<file path="config.mk">
export PLATFORM = ihp-sg13g2
export DESIGN_NAME = noc_input_buffer
export DESIGN_NICKNAME = d
export VERILOG_FILES = /design/src/rtl/noc_input_buffer.sv
export SDC_FILE = /design/constraint.sdc
export NUM_CORES = 1
export LEC_CHECK = 0
export BUFFER_PORTS_ARGS = -buffer_cell sg13g2_buf_1
export CAP_MARGIN = 15
export CORE_MARGIN = 20
export CORE_UTILIZATION = 40
export CTS_BUF_LIST = sg13g2_buf_8
export CTS_CLUSTER_DIAMETER = 40
export CTS_CLUSTER_SIZE = 5
export DETAILED_ROUTE_END_ITERATION = 16
export PLACE_DENSITY = 0.66
export RECOVER_POWER = 50
export SLEW_MARGIN = 20
export SYNTH_ARGS = -nofsm -noshare
export SYNTH_HDL_FRONTEND = slang
export SYNTH_SLANG_ARGS = --single-unit
</file>
<file path="constraint.sdc">
create_clock -name clk -period 1.26 [get_ports clk]
set_clock_uncertainty 0.1 [all_clocks]
set_input_delay 0.189 -clock clk [delete_from_list [all_inputs] [get_ports clk]]
set_output_delay 0.189 -clock clk [all_outputs]
set_load 0.05 [all_outputs]
</file>
<file path="src/rtl/noc_input_buffer.sv">
// noc_fifo: generic show-ahead FIFO with occupancy count, head zeroed when empty.
// Latency: an entry written on edge N is visible on pop_dat after edge N.
// Backpressure: push_rdy is derived from registered count and rst only, never from pop_rdy.
module noc_fifo #(
  parameter  int WIDTH = 40,
  parameter  int DEPTH = 4,
  localparam int CNT_W = $clog2(DEPTH + 1),
  localparam int PTR_W = $clog2(DEPTH)
) (
  input  logic             clk,
  input  logic             rst,
  input  logic             push_vld,
  input  logic [WIDTH-1:0] push_dat,
  output logic             push_rdy,
  output logic             pop_vld,
  output logic [WIDTH-1:0] pop_dat,
  input  logic             pop_rdy,
  output logic [CNT_W-1:0] count
);

  localparam logic [CNT_W-1:0] FULL_CNT = CNT_W'(DEPTH);

  // Storage is deliberately left unreset; stale contents are never visible because
  // pop_dat is forced to zero whenever the FIFO is empty.
  logic [WIDTH-1:0] mem [DEPTH];
  logic [PTR_W-1:0] wr_ptr;
  logic [PTR_W-1:0] rd_ptr;
  logic             push;
  logic             pop;

  // Ready looks only at state and rst, so a full FIFO never falls through.
  assign push_rdy = !rst && (count != FULL_CNT);
  assign pop_vld  = (count != '0);
  assign push     = push_vld && push_rdy;
  assign pop      = pop_vld && pop_rdy;
  assign pop_dat  = pop_vld ? mem[rd_ptr] : '0;

  // Write the accepted entry at the tail; push is already blocked during rst.
  always_ff @(posedge clk) begin
    if (push) begin
      mem[wr_ptr] <= push_dat;
    end
  end

  // Pointer and occupancy bookkeeping; pointers wrap naturally at DEPTH.
  always_ff @(posedge clk) begin
    if (rst) begin
      wr_ptr <= '0;
      rd_ptr <= '0;
      count  <= '0;
    end else begin
      if (push) begin
        wr_ptr <= wr_ptr + PTR_W'(1);
      end
      if (pop) begin
        rd_ptr <= rd_ptr + PTR_W'(1);
      end
      case ({push, pop})
        2'b10:   count <= count + CNT_W'(1);
        2'b01:   count <= count - CNT_W'(1);
        default: count <= count;
      endcase
    end
  end

endmodule

// noc_input_buffer: per-port input flit buffer sitting directly upstream of xy_router.
// Latency: a flit accepted from the link on edge N is presented to the router after edge N.
// Backpressure: link_ready depends on occupancy only; a stalled router holds the head flit stable.
module noc_input_buffer #(
  parameter  int DATA_WIDTH = 32,
  parameter  int ADDR_WIDTH = 8,
  parameter  int DEPTH      = 4,
  localparam int CNT_W      = $clog2(DEPTH + 1)
) (
  input  logic                  clk,
  input  logic                  rst,
  input  logic [DATA_WIDTH-1:0] link_data,
  input  logic [ADDR_WIDTH-1:0] link_addr,
  input  logic                  link_valid,
  output logic                  link_ready,
  output logic [DATA_WIDTH-1:0] rtr_data,
  output logic [ADDR_WIDTH-1:0] rtr_addr,
  output logic                  rtr_valid,
  input  logic                  rtr_ready,
  output logic [CNT_W-1:0]      count,
  output logic                  almost_full
);

  typedef struct packed {
    logic [ADDR_WIDTH-1:0] addr;
    logic [DATA_WIDTH-1:0] data;
  } flit_t;

  localparam logic [CNT_W-1:0] AF_CNT = CNT_W'(DEPTH - 1);

  flit_t in_flit_dat;
  flit_t head_flit_dat;

  assign in_flit_dat.addr = link_addr;
  assign in_flit_dat.data = link_data;

  noc_fifo #(
    .WIDTH ($bits(flit_t)),
    .DEPTH (DEPTH)
  ) u_fifo (
    .clk      (clk),
    .rst      (rst),
    .push_vld (link_valid),
    .push_dat (in_flit_dat),
    .push_rdy (link_ready),
    .pop_vld  (rtr_valid),
    .pop_dat  (head_flit_dat),
    .pop_rdy  (rtr_ready),
    .count    (count)
  );

  // Head flit is already zeroed by the FIFO when empty.
  assign rtr_data    = head_flit_dat.data;
  assign rtr_addr    = head_flit_dat.addr;
  assign almost_full = (count >= AF_CNT);

endmodule
</file>
==> results of run 1 <==
-- state kept, by name, indices dropped and copies added (netlist names), named ones only --
signal         flops
u_fifo.rd_ptr      2
u_fifo.wr_ptr      2
u_fifo.mem       160
u_fifo.count       3
-- worst reg2reg max path: cells and delay by family (launching register included) --
| family | cells | stage delay (ns) |
|---|---|---|
| buf+inv | 5 | 0.46 |
| flops | 1 | 0.18 |
| compound gates | 1 | 0.14 |
| simple gates | 2 | 0.15 |
| mux | 1 | 0.16 |
-- logic make-up (layout without fill, tap and decap cells) --
family,Yosys count,count (layout),synth area share [%]
xor gates and xnor gates,3,3,0.309
muxes,201,201,31.5
and+or+nand+nor,71,71,4.74
buffers and inverters,43,247,4.05
other,1,169,0.0515
DFF,169,169,58.7
AOI/OAI and AO/OA,8,8,0.579
-- path summary, 6_finish.rpt --
path	cells past startpoint	slack (ns)	to
max	6	-0.18	rtr_data[26]
min	2	0.02	u_fifo.mem[1][1]
min reg2reg	1	0.21	u_fifo.mem[1][7]
max reg2reg	9	-0.05	u_fifo.mem[2][39]
-- synthesized netlist by cell type --
library cell | n | area, µm²
sg13g2_buf_4 | 3 | 43.5
sg13g2_mux2_1 | 161 | 2920
sg13g2_inv_1 | 4 | 21.8
sg13g2_xnor2_1 | 1 | 14.5
sg13g2_mux4_1 | 40 | 1520
sg13g2_nor2b_1 | 1 | 9.07
sg13g2_tiehi | 1 | 7.26
sg13g2_dfrbpq_1 | 169 | 8280
sg13g2_nand3_1 | 3 | 27.2
sg13g2_a21oi_1 | 5 | 45.4
sg13g2_and2_1 | 41 | 372
sg13g2_nand2_1 | 5 | 36.3
sg13g2_a21o_1 | 1 | 12.7
sg13g2_nor4_2 | 1 | 21.8
sg13g2_a221oi_1 | 1 | 14.5
sg13g2_nor4_1 | 2 | 21.8
sg13g2_or4_1 | 1 | 14.5
sg13g2_nor3_1 | 2 | 18.1
sg13g2_nor2_1 | 7 | 50.8
sg13g2_nand2b_1 | 2 | 18.1
sg13g2_buf_2 | 9 | 81.6
sg13g2_or3_1 | 2 | 25.4
sg13g2_nor2_2 | 1 | 10.9
sg13g2_buf_8 | 14 | 330
sg13g2_buf_1 | 13 | 94.3
sg13g2_nor3_2 | 2 | 32.7
sg13g2_xor2_1 | 2 | 29.0
sg13g2_o21ai_1 | 1 | 9.07
sg13g2_or2_1 | 1 | 9.07
-- metrics by stage --
step / std cells / hold WS (ns) / worst slack (ns) / power (W)
2_1_floorplan: 664 / 0.199 / -0.201 / 0.0113
3_3_place_gp: 781 / 0.208 / -0.0379 / 0.0121
3_5_place_dp: 781 / 0.211 / -0.0495 / 0.0122
4_1_cts: 855 / 0.000911 / -0.219 / 0.0168
5_1_grt: 868 / 0.00318 / -0.256 / 0.0174
6_report: 868 / 0.0205 / -0.178 / 0.0168
-- final cells by class --
cell class,instances,area (µm²),area share [%]
Clock inverter,9,49.0,0.251
Multi-Input combinational cell,283,5270,27.0
Timing Repair Buffer,185,3470,17.8
Inverter,4,27.2,0.140
Clock buffer,49,1160,5.93
Sequential cell,169,8290,42.5
Tie cell,169,1230,6.30
-- where the power goes --
group          internal [W]  switching (W)
Clock               0.00287        0.00158
Sequential          0.00921       0.000523
Combinational       0.00167       0.000921
-- routing by layer --
metal | vias up | routed length, µm | track usage [%] | share of wire [%]
Metal5 | - | 0 | 0 | 0
Metal4 | 0 | 67 | 0 | 0.26
Metal3 | 20 | 11700 | 11.2 | 46
Metal2 | 2129 | 13800 | 16.0 | 54
Metal1 | 2558 | - | - | -
-- repair_timing --
action,CTS,global route
pin swaps,8,3
resized for setup,47,20
setup buffers,13,11
hold buffers,4,3
endpoints found under the hold margin,7,6
endpoints found under the setup margin,88,190
cloned,0,0
==> flow_results.xml, run 1 <==
<?xml version="1.0" encoding="UTF-8"?>
<metrics>
  <group name="routing">
    <metric name="drt-vias-per-instance" unit="">5.42</metric>
    <metric name="detailedRoute.firstPassIterationCount" unit="">4</metric>
    <metric name="dr_iter_0_viols" unit="">109</metric>
    <metric name="post_drt_wl_per_cell" unit="µm">29.5</metric>
    <metric name="drt-total-wl" unit="µm">25600</metric>
    <metric name="route.detailed.drc" unit="">0</metric>
    <metric name="route.vias.total" unit="">4707</metric>
    <metric name="detail-route-antenna-nets" unit="">0</metric>
  </group>
  <group name="placed_design">
    <metric name="dp.final_hpwl" unit="µm">19100</metric>
    <metric name="i_o_buffers" unit="">89</metric>
    <metric name="gp_congestion" unit="">0.507</metric>
    <metric name="cell_area_placed" unit="µm²">17200</metric>
  </group>
  <group name="setup_path">
    <metric name="timing.critical_path.arrival" unit="ns">1.15</metric>
    <metric name="timing.rr.start" unit="">u_fifo.count[0]</metric>
    <metric name="worstSetupStartpointType" unit="">flop</metric>
    <metric name="worst-endpoint-required" unit="ns">0.97</metric>
    <metric name="cpMostUsedCell" unit="">sg13g2_buf_8</metric>
    <metric name="timing.setup.critical_path_class" unit="">flop to output pin</metric>
    <metric name="critical_path.max_fanout" unit="">7</metric>
    <metric name="crit_path_start" unit="">u_fifo.count[0]</metric>
    <metric name="cp_top_family" unit="">buffers and inverters</metric>
    <metric name="cp_slowest_stage_delay" unit="ns">0.20</metric>
    <metric name="crit_slowest_cell" unit="">sg13g2_or3_2</metric>
    <metric name="critPathBufInv" unit="">4</metric>
    <metric name="cp-end-kind" unit="">output pin</metric>
    <metric name="worstPathCellList" unit="">buf_2 -&gt; or3_2 -&gt; buf_8 -&gt; buf_1 -&gt; and2_2 -&gt; buf_8</metric>
  </group>
  <group name="final_layout">
    <metric name="layout.filler_cells" unit="">1648</metric>
    <metric name="drive_gt1_share" unit="%">21.5</metric>
    <metric name="design.final.nets" unit="">905</metric>
    <metric name="syn2layout_area_growth" unit="%">38.2</metric>
    <metric name="postLayoutCoreUtil" unit="%">57.4</metric>
    <metric name="final_design_area_no_fill" unit="µm²">19500</metric>
    <metric name="antenna-diode-count" unit="">0</metric>
    <metric name="layout_commonest_cell" unit="">sg13g2_tiehi</metric>
    <metric name="layout_common_cells" unit="">169 x sg13g2_tiehi, 165 x sg13g2_dfrbpq_1, 161 x sg13g2_mux2_1</metric>
  </group>
  <group name="outcome">
    <metric name="run_status" unit="">finished, violations left</metric>
    <metric name="failed_checks" unit="">max-fanout violations, negative setup slack</metric>
  </group>
  <group name="hold_path">
    <metric name="min_from" unit="">link_data[1]</metric>
    <metric name="min-delay-path-class" unit="">primary input to flop</metric>
  </group>
  <group name="global_routing">
    <metric name="initial_antenna_violation_count" unit="">0</metric>
    <metric name="total_congestion_overflow" unit="">0</metric>
    <metric name="grt_pass1_vias" unit="">5430</metric>
    <metric name="grt_pass1_wl" unit="µm">39300</metric>
    <metric name="grt_max_degree" unit="">17</metric>
    <metric name="track_usage" unit="%">6.68</metric>
  </group>
  <group name="yosys">
    <metric name="yosysUniqueCellTypes" unit="">29</metric>
    <metric name="netlist_instances" unit="">496</metric>
    <metric name="yosys_warnings" unit="">1</metric>
    <metric name="synth_seq_area_share" unit="%">58.7</metric>
    <metric name="syn-mean-instance-area" unit="µm²">28.4</metric>
    <metric name="synth_register_bits" unit="">169</metric>
    <metric name="synth.cell_area" unit="µm²">14100</metric>
  </group>
  <group name="die">
    <metric name="area_of_the_die" unit="µm²">51900</metric>
    <metric name="pin_count" unit="">90</metric>
    <metric name="initial_utilization" unit="%">41.5</metric>
    <metric name="design.core.area" unit="µm²">34000</metric>
    <metric name="nWellTaps" unit="">0</metric>
    <metric name="fp.dieW" unit="µm">228</metric>
    <metric name="chipHeight" unit="µm">228</metric>
    <metric name="row_count" unit="">48</metric>
  </group>
  <group name="clock_tree">
    <metric name="tritoncts.num_buffers" unit="">49</metric>
    <metric name="cts_tree" unit="">built</metric>
    <metric name="clock_latency_of_the_later_clocked_register_in_the_worst_skew_pair" unit="ns">0.30</metric>
    <metric name="ctsRootBufferMaster" unit="">sg13g2_buf_8</metric>
    <metric name="clkTransAtPathRegs" unit="ns">0.03</metric>
    <metric name="ctsHtreeMaxLevel" unit="">5</metric>
    <metric name="cts-root-to-sink-buffers" unit="">3</metric>
    <metric name="cts_sinks" unit="">169</metric>
  </group>
  <group name="sta">
    <metric name="timing_hold_violations_final" unit="">0</metric>
    <metric name="fin_setup_tns" unit="ns">-10.11</metric>
    <metric name="finalSetupViolations" unit="">167</metric>
    <metric name="rsz0062_at_grt" unit="">true</metric>
    <metric name="post-route-worst-setup-slack" unit="ns">-0.178</metric>
    <metric name="drv_fanout" unit="">1</metric>
    <metric name="min_period_over_period" unit="%">114</metric>
    <metric name="worst_slew_margin_rel" unit="%">90.2</metric>
    <metric name="report.final.slew_viol_count" unit="">0</metric>
    <metric name="timing_worst_slew_pin_value" unit="ns">0.246</metric>
    <metric name="timing.fmax" unit="MHz">695</metric>
    <metric name="finalWorstPathRequiredPeriod" unit="ns">1.44</metric>
  </group>
  <group name="pwr">
    <metric name="vdd_ir_drop_max" unit="mV">8.80</metric>
    <metric name="power_per_cell_area" unit="nW/µm²">861</metric>
    <metric name="total_leakage_power" unit="nW">1100</metric>
  </group>
  <group name="job">
    <metric name="timing.max_cap.violations" unit="">0</metric>
  </group>
</metrics>
Note: power is estimated with default switching activity, not from simulation.
==> run 2, diff against run 1 <==
--- a/config.mk
+++ b/config.mk
@@ -5,7 +5,7 @@
 export SDC_FILE = /design/constraint.sdc
 export NUM_CORES = 1
 export LEC_CHECK = 0
-export BUFFER_PORTS_ARGS = -buffer_cell sg13g2_buf_1
+export BUFFER_PORTS_ARGS = -buffer_cell sg13g2_buf_2
 export CAP_MARGIN = 15
 export CORE_MARGIN = 20
 export CORE_UTILIZATION = 40
==> run 2 against run 1 <==
Compared with the run above: the flow still finishes with violations (max-fanout violations, negative setup slack); total power up 0.63%; cell count up 3.2%; clock-buffer cell count unchanged; via count up 1.4%; critical path depth unchanged; utilization up 2.1 points; sequential power about the same; flip-flop and latch count unchanged; global-route usage up 0.080 points; sequential share of layout area down 1.5 points; routed wire length up 1.8%; critical endpoint is now rtr_data[2]; largest cell class unchanged.
==> flow_results.xml, run 2 (synthesized netlist as in run 1, its figures left out) <==
<?xml version="1.0" encoding="UTF-8"?>
<metrics>
  <group name="placed_design">
    <metric name="i_o_buffers" unit="">89</metric>
    <metric name="dp.final_hpwl" unit="µm">19300</metric>
    <metric name="pre_cts_ws" unit="ns">-0.0408</metric>
    <metric name="cell_area_placed" unit="µm²">16800</metric>
    <metric name="gp_congestion" unit="">0.503</metric>
  </group>
  <group name="die">
    <metric name="row_count" unit="">48</metric>
    <metric name="nWellTaps" unit="">0</metric>
    <metric name="fp.dieW" unit="µm">228</metric>
    <metric name="pin_count" unit="">90</metric>
    <metric name="design.core.area" unit="µm²">34000</metric>
    <metric name="chipHeight" unit="µm">228</metric>
    <metric name="initial_utilization" unit="%">41.5</metric>
    <metric name="area_of_the_die" unit="µm²">51900</metric>
  </group>
  <group name="global_routing">
    <metric name="grt_pass1_vias" unit="">5562</metric>
    <metric name="total_congestion_overflow" unit="">0</metric>
    <metric name="grt_busiest_layer" unit="">Metal2</metric>
    <metric name="grt_max_degree" unit="">17</metric>
    <metric name="use_metal4" unit="%">0</metric>
    <metric name="initial_antenna_violation_count" unit="">0</metric>
    <metric name="globalRoutemetal3Util" unit="%">11.2</metric>
    <metric name="track_usage" unit="%">6.77</metric>
    <metric name="grt_pass1_wl" unit="µm">39900</metric>
    <metric name="global_routing_usage_on_metal2" unit="%">16.4</metric>
  </group>
  <group name="sta">
    <metric name="timing_worst_slew_pin_value" unit="ns">0.240</metric>
    <metric name="finalWorstPathRequiredPeriod" unit="ns">1.47</metric>
    <metric name="drv_fanout" unit="">1</metric>
    <metric name="report.final.slew_viol_count" unit="">0</metric>
    <metric name="min_period_over_period" unit="%">117</metric>
    <metric name="timing.fmax" unit="MHz">679</metric>
    <metric name="worst_slew_margin_rel" unit="%">90.4</metric>
    <metric name="rsz0062_at_grt" unit="">true</metric>
    <metric name="post-route-worst-setup-slack" unit="ns">-0.213</metric>
    <metric name="hold_ws" unit="ns">0.0252</metric>
    <metric name="timing_hold_violations_final" unit="">0</metric>
    <metric name="finalSetupViolations" unit="">201</metric>
  </group>
  <group name="routing">
    <metric name="route.detailed.drc" unit="">0</metric>
    <metric name="detailedRoute.firstPassIterationCount" unit="">4</metric>
    <metric name="drt-vias-per-instance" unit="">5.33</metric>
    <metric name="detail-route-antenna-nets" unit="">0</metric>
    <metric name="dr_iter_0_viols" unit="">156</metric>
    <metric name="drt-total-wl" unit="µm">26000</metric>
    <metric name="post_drt_wl_per_cell" unit="µm">29.1</metric>
    <metric name="route.vias.total" unit="">4773</metric>
  </group>
  <group name="setup_path">
    <metric name="timing.setup.critical_path_class" unit="">flop to output pin</metric>
    <metric name="worst-endpoint-required" unit="ns">0.97</metric>
    <metric name="timing.critical_path.arrival" unit="ns">1.18</metric>
    <metric name="worstPathCellList" unit="">buf_2 -&gt; or3_1 -&gt; buf_8 -&gt; buf_8 -&gt; and2_1 -&gt; buf_4</metric>
    <metric name="cp-end-kind" unit="">output pin</metric>
    <metric name="crit_slowest_cell" unit="">sg13g2_or3_1</metric>
    <metric name="critical_path.max_fanout" unit="">8</metric>
    <metric name="cpMostUsedCell" unit="">sg13g2_buf_8</metric>
    <metric name="cp_slowest_stage_delay" unit="ns">0.21</metric>
    <metric name="worstSetupStartpointType" unit="">flop</metric>
  </group>
  <group name="clock_tree">
    <metric name="clkTransAtPathRegs" unit="ns">0.03</metric>
    <metric name="ctsRootBufferMaster" unit="">sg13g2_buf_8</metric>
    <metric name="tritoncts.num_buffers" unit="">49</metric>
    <metric name="cts_sinks" unit="">169</metric>
    <metric name="clock_latency_of_the_later_clocked_register_in_the_worst_skew_pair" unit="ns">0.30</metric>
    <metric name="cts-root-to-sink-buffers" unit="">3</metric>
    <metric name="ctsHtreeMaxLevel" unit="">5</metric>
    <metric name="cts_tree" unit="">built</metric>
  </group>
  <group name="final_layout">
    <metric name="layout_common_cells" unit="">169 x sg13g2_tiehi, 165 x sg13g2_dfrbpq_1, 161 x sg13g2_mux2_1</metric>
    <metric name="syn2layout_area_growth" unit="%">43.3</metric>
    <metric name="postLayoutCoreUtil" unit="%">59.5</metric>
    <metric name="final_design_area_no_fill" unit="µm²">20200</metric>
    <metric name="antenna-diode-count" unit="">0</metric>
    <metric name="reg.largest.list" unit="">u_fifo.mem: 160 flops, u_fifo.count: 3 flops</metric>
    <metric name="design.final.nets" unit="">933</metric>
    <metric name="layout_commonest_cell" unit="">sg13g2_tiehi</metric>
    <metric name="area_used_by_sequential_logic_in_the_layout" unit="µm²">8290</metric>
    <metric name="drive_gt1_share" unit="%">26.5</metric>
    <metric name="layout.filler_cells" unit="">1608</metric>
    <metric name="multiInputGateArea" unit="µm²">5270</metric>
    <metric name="largest_reg_flops" unit="">160</metric>
    <metric name="regMostFlops" unit="">u_fifo.mem</metric>
  </group>
  <group name="hold_path">
    <metric name="min-delay-path-class" unit="">primary input to flop</metric>
  </group>
  <group name="pwr">
    <metric name="design_power" unit="W">0.0169</metric>
    <metric name="power_per_cell_area" unit="nW/µm²">835</metric>
    <metric name="total_leakage_power" unit="nW">1070</metric>
    <metric name="vdd_ir_drop_max" unit="mV">17.1</metric>
  </group>
  <group name="job">
    <metric name="timing.max_cap.violations" unit="">0</metric>
  </group>
  <group name="outcome">
    <metric name="run_status" unit="">finished, violations left</metric>
    <metric name="failed_checks" unit="">max-fanout violations, negative setup slack</metric>
  </group>
</metrics>
run 2: changes by cell type in the layout (fill, tap and decap cells not counted), moves of 5 or more:
cell,delta
sg13g2_buf_4,+13
sg13g2_dlygate4sd3_1,+32
sg13g2_and2_2,+5
sg13g2_buf_16,+8
sg13g2_and2_1,-5
sg13g2_buf_1,-51
sg13g2_buf_2,+42
sg13g2_buf_8,-16
run 2: final cells by class:
cell class / instances / area share, %
repair buffers: 213 / 20.7
multi-input cells: 283 / 26.1
inverters: 4 / 0.171
clock buffers: 49 / 5.72
tie cells: 169 / 6.07
flip-flops and latches: 169 / 41.0
clock inverters: 9 / 0.243
run 2: path summary, 6_finish.rpt:
check	cells past startpoint	startpoint	slack, ns	endpoint
setup / recovery	6	u_fifo.count[0]	-0.21	rtr_data[2]
hold / removal	2	link_data[14]	0.03	u_fifo.mem[3][14]
setup reg to reg	8	u_fifo.count[1]	-0.12	u_fifo.mem[0][1]
hold reg to reg	1	u_fifo.mem[1][7]	0.21	u_fifo.mem[1][7]
run 2: critical path, delay by kind of cell (launching register included):
family | cells | cell delay [ns]
buf+inv | 4 | 0.41
simple gates | 2 | 0.29
flops | 1 | 0.18
run 2: through the flow:
stage / TNS, ns / cells
after global routing: -31.91 / 896
after global placement: -0.180 / 781
after floorplan: -16.06 / 664
after CTS: -16.91 / 882
final: -20.79 / 896
after detailed placement: -0.826 / 781
run 2: timing repair:
action,4_1_cts,5_1_grt
hold buffers,37,2
endpoints found under the setup margin,62,206
resized for setup,86,69
setup buffers,6,13
pin swaps,6,11
hold endpoints to repair,116,2
run 2: layer usage:
layer,part of all wire [%],vias to the layer above,wire length [µm]
Metal1,-,2603,-
Metal2,55,2147,14200
Metal3,45,23,11700
Metal4,0.31,0,82
Metal5,0,-,0
run 2: power breakdown:
part	total (W)	switching, W	internal (W)
clock	0.00447	0.00160	0.00287
sequential	0.00973	0.000517	0.00921
combinational	0.00268	0.000953	0.00172
==> run 3, diff against run 2 <==
--- a/config.mk
+++ b/config.mk
@@ -15,6 +15,7 @@
 export DETAILED_ROUTE_END_ITERATION = 16
 export PLACE_DENSITY = 0.66
 export RECOVER_POWER = 50
+export SKIP_CTS_REPAIR_TIMING = 1
 export SLEW_MARGIN = 20
 export SYNTH_ARGS = -nofsm -noshare
 export SYNTH_HDL_FRONTEND = slang
==> run 3 against run 2 <==
Compared with the run above: the flow still finishes with violations (max-fanout violations, negative setup slack); via count increased by 0.25%; combinational power decreased by 3%; register-to-register slack about the same; sequential share of layout area increased by 0.55 points; first-iteration DRC count increased by 9.0%; clock power about the same; critical endpoint is now rtr_data[3]; utilization decreased by 0.79 points; sequential power about the same.
==> flow_results.xml, run 3 (synthesized netlist as in run 1, its figures left out) <==
<?xml version="1.0" encoding="UTF-8"?>
<metrics>
  <group name="outcome">
    <metric name="run_status" unit="">finished, violations left</metric>
    <metric name="failed_checks" unit="">max-fanout violations, negative setup slack</metric>
  </group>
  <group name="placed_design">
    <metric name="i_o_buffers" unit="">89</metric>
    <metric name="pre_cts_ws" unit="ns">-0.0408</metric>
    <metric name="dp.final_hpwl" unit="µm">19300</metric>
    <metric name="gp_congestion" unit="">0.503</metric>
  </group>
  <group name="global_routing">
    <metric name="track_usage" unit="%">6.63</metric>
    <metric name="total_congestion_overflow" unit="">0</metric>
    <metric name="grt_pass1_vias" unit="">5409</metric>
    <metric name="grt_max_degree" unit="">17</metric>
    <metric name="initial_antenna_violation_count" unit="">0</metric>
    <metric name="grt_pass1_wl" unit="µm">38900</metric>
  </group>
  <group name="routing">
    <metric name="drt-total-wl" unit="µm">25900</metric>
    <metric name="dr_iter_0_viols" unit="">170</metric>
    <metric name="detailedRoute.firstPassIterationCount" unit="">4</metric>
    <metric name="detail-route-antenna-nets" unit="">0</metric>
    <metric name="route.vias.total" unit="">4785</metric>
    <metric name="drt-vias-per-instance" unit="">5.34</metric>
    <metric name="total_metal3_wirelength_after_detailed_routing" unit="µm">11700</metric>
    <metric name="post_drt_wl_per_cell" unit="µm">28.9</metric>
    <metric name="route.detailed.drc" unit="">0</metric>
    <metric name="metal2Wirelength" unit="µm">13900</metric>
    <metric name="routed-wl-metal4" unit="µm">309</metric>
  </group>
  <group name="die">
    <metric name="initial_utilization" unit="%">41.5</metric>
    <metric name="fp.dieW" unit="µm">228</metric>
    <metric name="chipHeight" unit="µm">228</metric>
    <metric name="pin_count" unit="">90</metric>
    <metric name="nWellTaps" unit="">0</metric>
    <metric name="design.core.area" unit="µm²">34000</metric>
    <metric name="area_of_the_die" unit="µm²">51900</metric>
    <metric name="row_count" unit="">48</metric>
  </group>
  <group name="setup_path">
    <metric name="cp-end-kind" unit="">output pin</metric>
    <metric name="crit_slowest_cell" unit="">sg13g2_or3_1</metric>
    <metric name="worst-endpoint-required" unit="ns">0.97</metric>
    <metric name="endpoint" unit="">rtr_data[3]</metric>
    <metric name="cp_slowest_stage_delay" unit="ns">0.20</metric>
    <metric name="worstSetupStartpointType" unit="">flop</metric>
    <metric name="worst_r2r_endpoint" unit="">u_fifo.mem[2][39]</metric>
    <metric name="reg2regPathDepth" unit="">9</metric>
    <metric name="worstPathCellList" unit="">buf_8 -&gt; or3_1 -&gt; buf_8 -&gt; buf_8 -&gt; and2_2 -&gt; buf_8</metric>
    <metric name="crit_path_start" unit="">u_fifo.count[1]</metric>
    <metric name="critical_path.max_fanout" unit="">8</metric>
    <metric name="timing.critical_path.arrival" unit="ns">1.16</metric>
    <metric name="timing.rr.start" unit="">u_fifo.count[1]</metric>
    <metric name="cpMostUsedCell" unit="">sg13g2_buf_8</metric>
    <metric name="r2r_slack" unit="ns">-0.11</metric>
    <metric name="timing.setup.critical_path_class" unit="">flop to output pin</metric>
  </group>
  <group name="final_layout">
    <metric name="drive_gt1_share" unit="%">25.8</metric>
    <metric name="layout_commonest_cell" unit="">sg13g2_tiehi</metric>
    <metric name="layout_common_cells" unit="">169 x sg13g2_tiehi, 165 x sg13g2_dfrbpq_1, 161 x sg13g2_mux2_1</metric>
    <metric name="regMostFlops" unit="">u_fifo.mem</metric>
    <metric name="layout.filler_cells" unit="">1626</metric>
    <metric name="reg.largest.list" unit="">u_fifo.mem: 160 flops, u_fifo.count: 3 flops</metric>
    <metric name="largest_reg_flops" unit="">160</metric>
    <metric name="antenna-diode-count" unit="">0</metric>
    <metric name="design.final.nets" unit="">933</metric>
    <metric name="syn2layout_area_growth" unit="%">41.4</metric>
    <metric name="multiInputGateArea" unit="µm²">5270</metric>
    <metric name="area_used_by_sequential_logic_in_the_layout" unit="µm²">8290</metric>
  </group>
  <group name="sta">
    <metric name="drv_fanout" unit="">1</metric>
    <metric name="fin_setup_tns" unit="ns">-14.34</metric>
    <metric name="post-route-worst-setup-slack" unit="ns">-0.192</metric>
    <metric name="report.final.slew_viol_count" unit="">0</metric>
    <metric name="min_period_over_period" unit="%">115</metric>
    <metric name="timing_worst_slew_pin_value" unit="ns">0.221</metric>
    <metric name="timing_hold_violations_final" unit="">0</metric>
    <metric name="timing.fmax" unit="MHz">689</metric>
    <metric name="finalSetupViolations" unit="">197</metric>
    <metric name="finalWorstPathRequiredPeriod" unit="ns">1.45</metric>
    <metric name="rsz0062_at_grt" unit="">true</metric>
    <metric name="worst_slew_margin_rel" unit="%">91.2</metric>
  </group>
  <group name="clock_tree">
    <metric name="cts-root-to-sink-buffers" unit="">3</metric>
    <metric name="tritoncts.num_buffers" unit="">49</metric>
    <metric name="cts_tree" unit="">built</metric>
    <metric name="ctsHtreeMaxLevel" unit="">5</metric>
    <metric name="cts_sinks" unit="">169</metric>
    <metric name="clock_latency_of_the_later_clocked_register_in_the_worst_skew_pair" unit="ns">0.30</metric>
    <metric name="ctsRootBufferMaster" unit="">sg13g2_buf_8</metric>
    <metric name="clkTransAtPathRegs" unit="ns">0.03</metric>
  </group>
  <group name="pwr">
    <metric name="total_leakage_power" unit="nW">1080</metric>
    <metric name="vdd_ir_drop_max" unit="mV">8.50</metric>
    <metric name="power_per_cell_area" unit="nW/µm²">843</metric>
  </group>
  <group name="hold_path">
    <metric name="min-delay-path-class" unit="">primary input to flop</metric>
  </group>
  <group name="job">
    <metric name="timing.max_cap.violations" unit="">0</metric>
  </group>
</metrics>
## run 3: cell count changes in the layout (fill, tap and decap cells not counted)
cell and change:
sg13g2_buf_8 -5, sg13g2_buf_1 +4, sg13g2_buf_16 -5, sg13g2_inv_2 +1, sg13g2_buf_2 +4, sg13g2_buf_4 +3, sg13g2_and2_2 -3, sg13g2_dlygate4sd3_1 -1
sg13g2_inv_8 -1, sg13g2_and2_1 +3
## run 3: how the worst min path moves through the flow
stage | start | end | slack [ns] | cells after the start
2_1_floorplan | u_fifo.mem[1][30] | u_fifo.mem[1][30] | 0.20 | 1
3_3_place_gp | u_fifo.mem[1][12] | u_fifo.mem[1][12] | 0.21 | 1
3_5_place_dp | u_fifo.mem[0][30] | u_fifo.mem[0][30] | 0.21 | 1
4_1_cts | link_addr[0] | u_fifo.mem[3][32] | -0.02 | 2
5_1_grt | link_addr[4] | u_fifo.mem[3][36] | 0.005 | 2
6_report | link_addr[4] | u_fifo.mem[3][36] | 0.02 | 2
## run 3: power breakdown
| group | switching (W) | internal [W] |
|---|---|---|
| Combinational | 0.000936 | 0.00167 |
| Clock | 0.00160 | 0.00287 |
| Sequential | 0.000519 | 0.00921 |
## run 3: per-layer routing
| layer | share of wire, % | GRT usage, % | vias up |
|---|---|---|---|
| Metal3 | 45 | 11.3 | 39 |
| Metal5 | 0 | 0 | - |
| Metal1 | - | - | 2604 |
| Metal2 | 54 | 15.7 | 2142 |
| Metal4 | 1.2 | 0 | 0 |
## run 3: worst max-delay path: cells and delay by family, from the launching register on
| kind | cells | cell delay (ns) |
|---|---|---|
| flip-flops | 1 | 0.19 |
| AND/OR/NAND/NOR | 2 | 0.29 |
| buffers and inverters | 4 | 0.37 |
## run 3: layout make-up
type,count,area share [%]
inverter,4,0.118
clock buffer,49,5.80
tie,169,6.15
timing repair buffer,213,19.7
multi-input combinational,283,26.4
sequential,169,41.6
clock inverter,9,0.246
## run 3: metrics by stage
stage	std cells	cell area [µm²]	hold slack [ns]	power (W)	util, %
2_1_floorplan	664	15500	0.199	0.0113	-
3_3_place_gp	781	16800	0.208	0.0119	49.5
3_5_place_dp	781	16800	0.209	0.0120	49.5
4_1_cts	839	18000	-0.0247	0.0165	53.0
5_1_grt	896	19900	0.00506	0.0174	58.7
6_report	896	19900	0.0217	0.0168	58.7
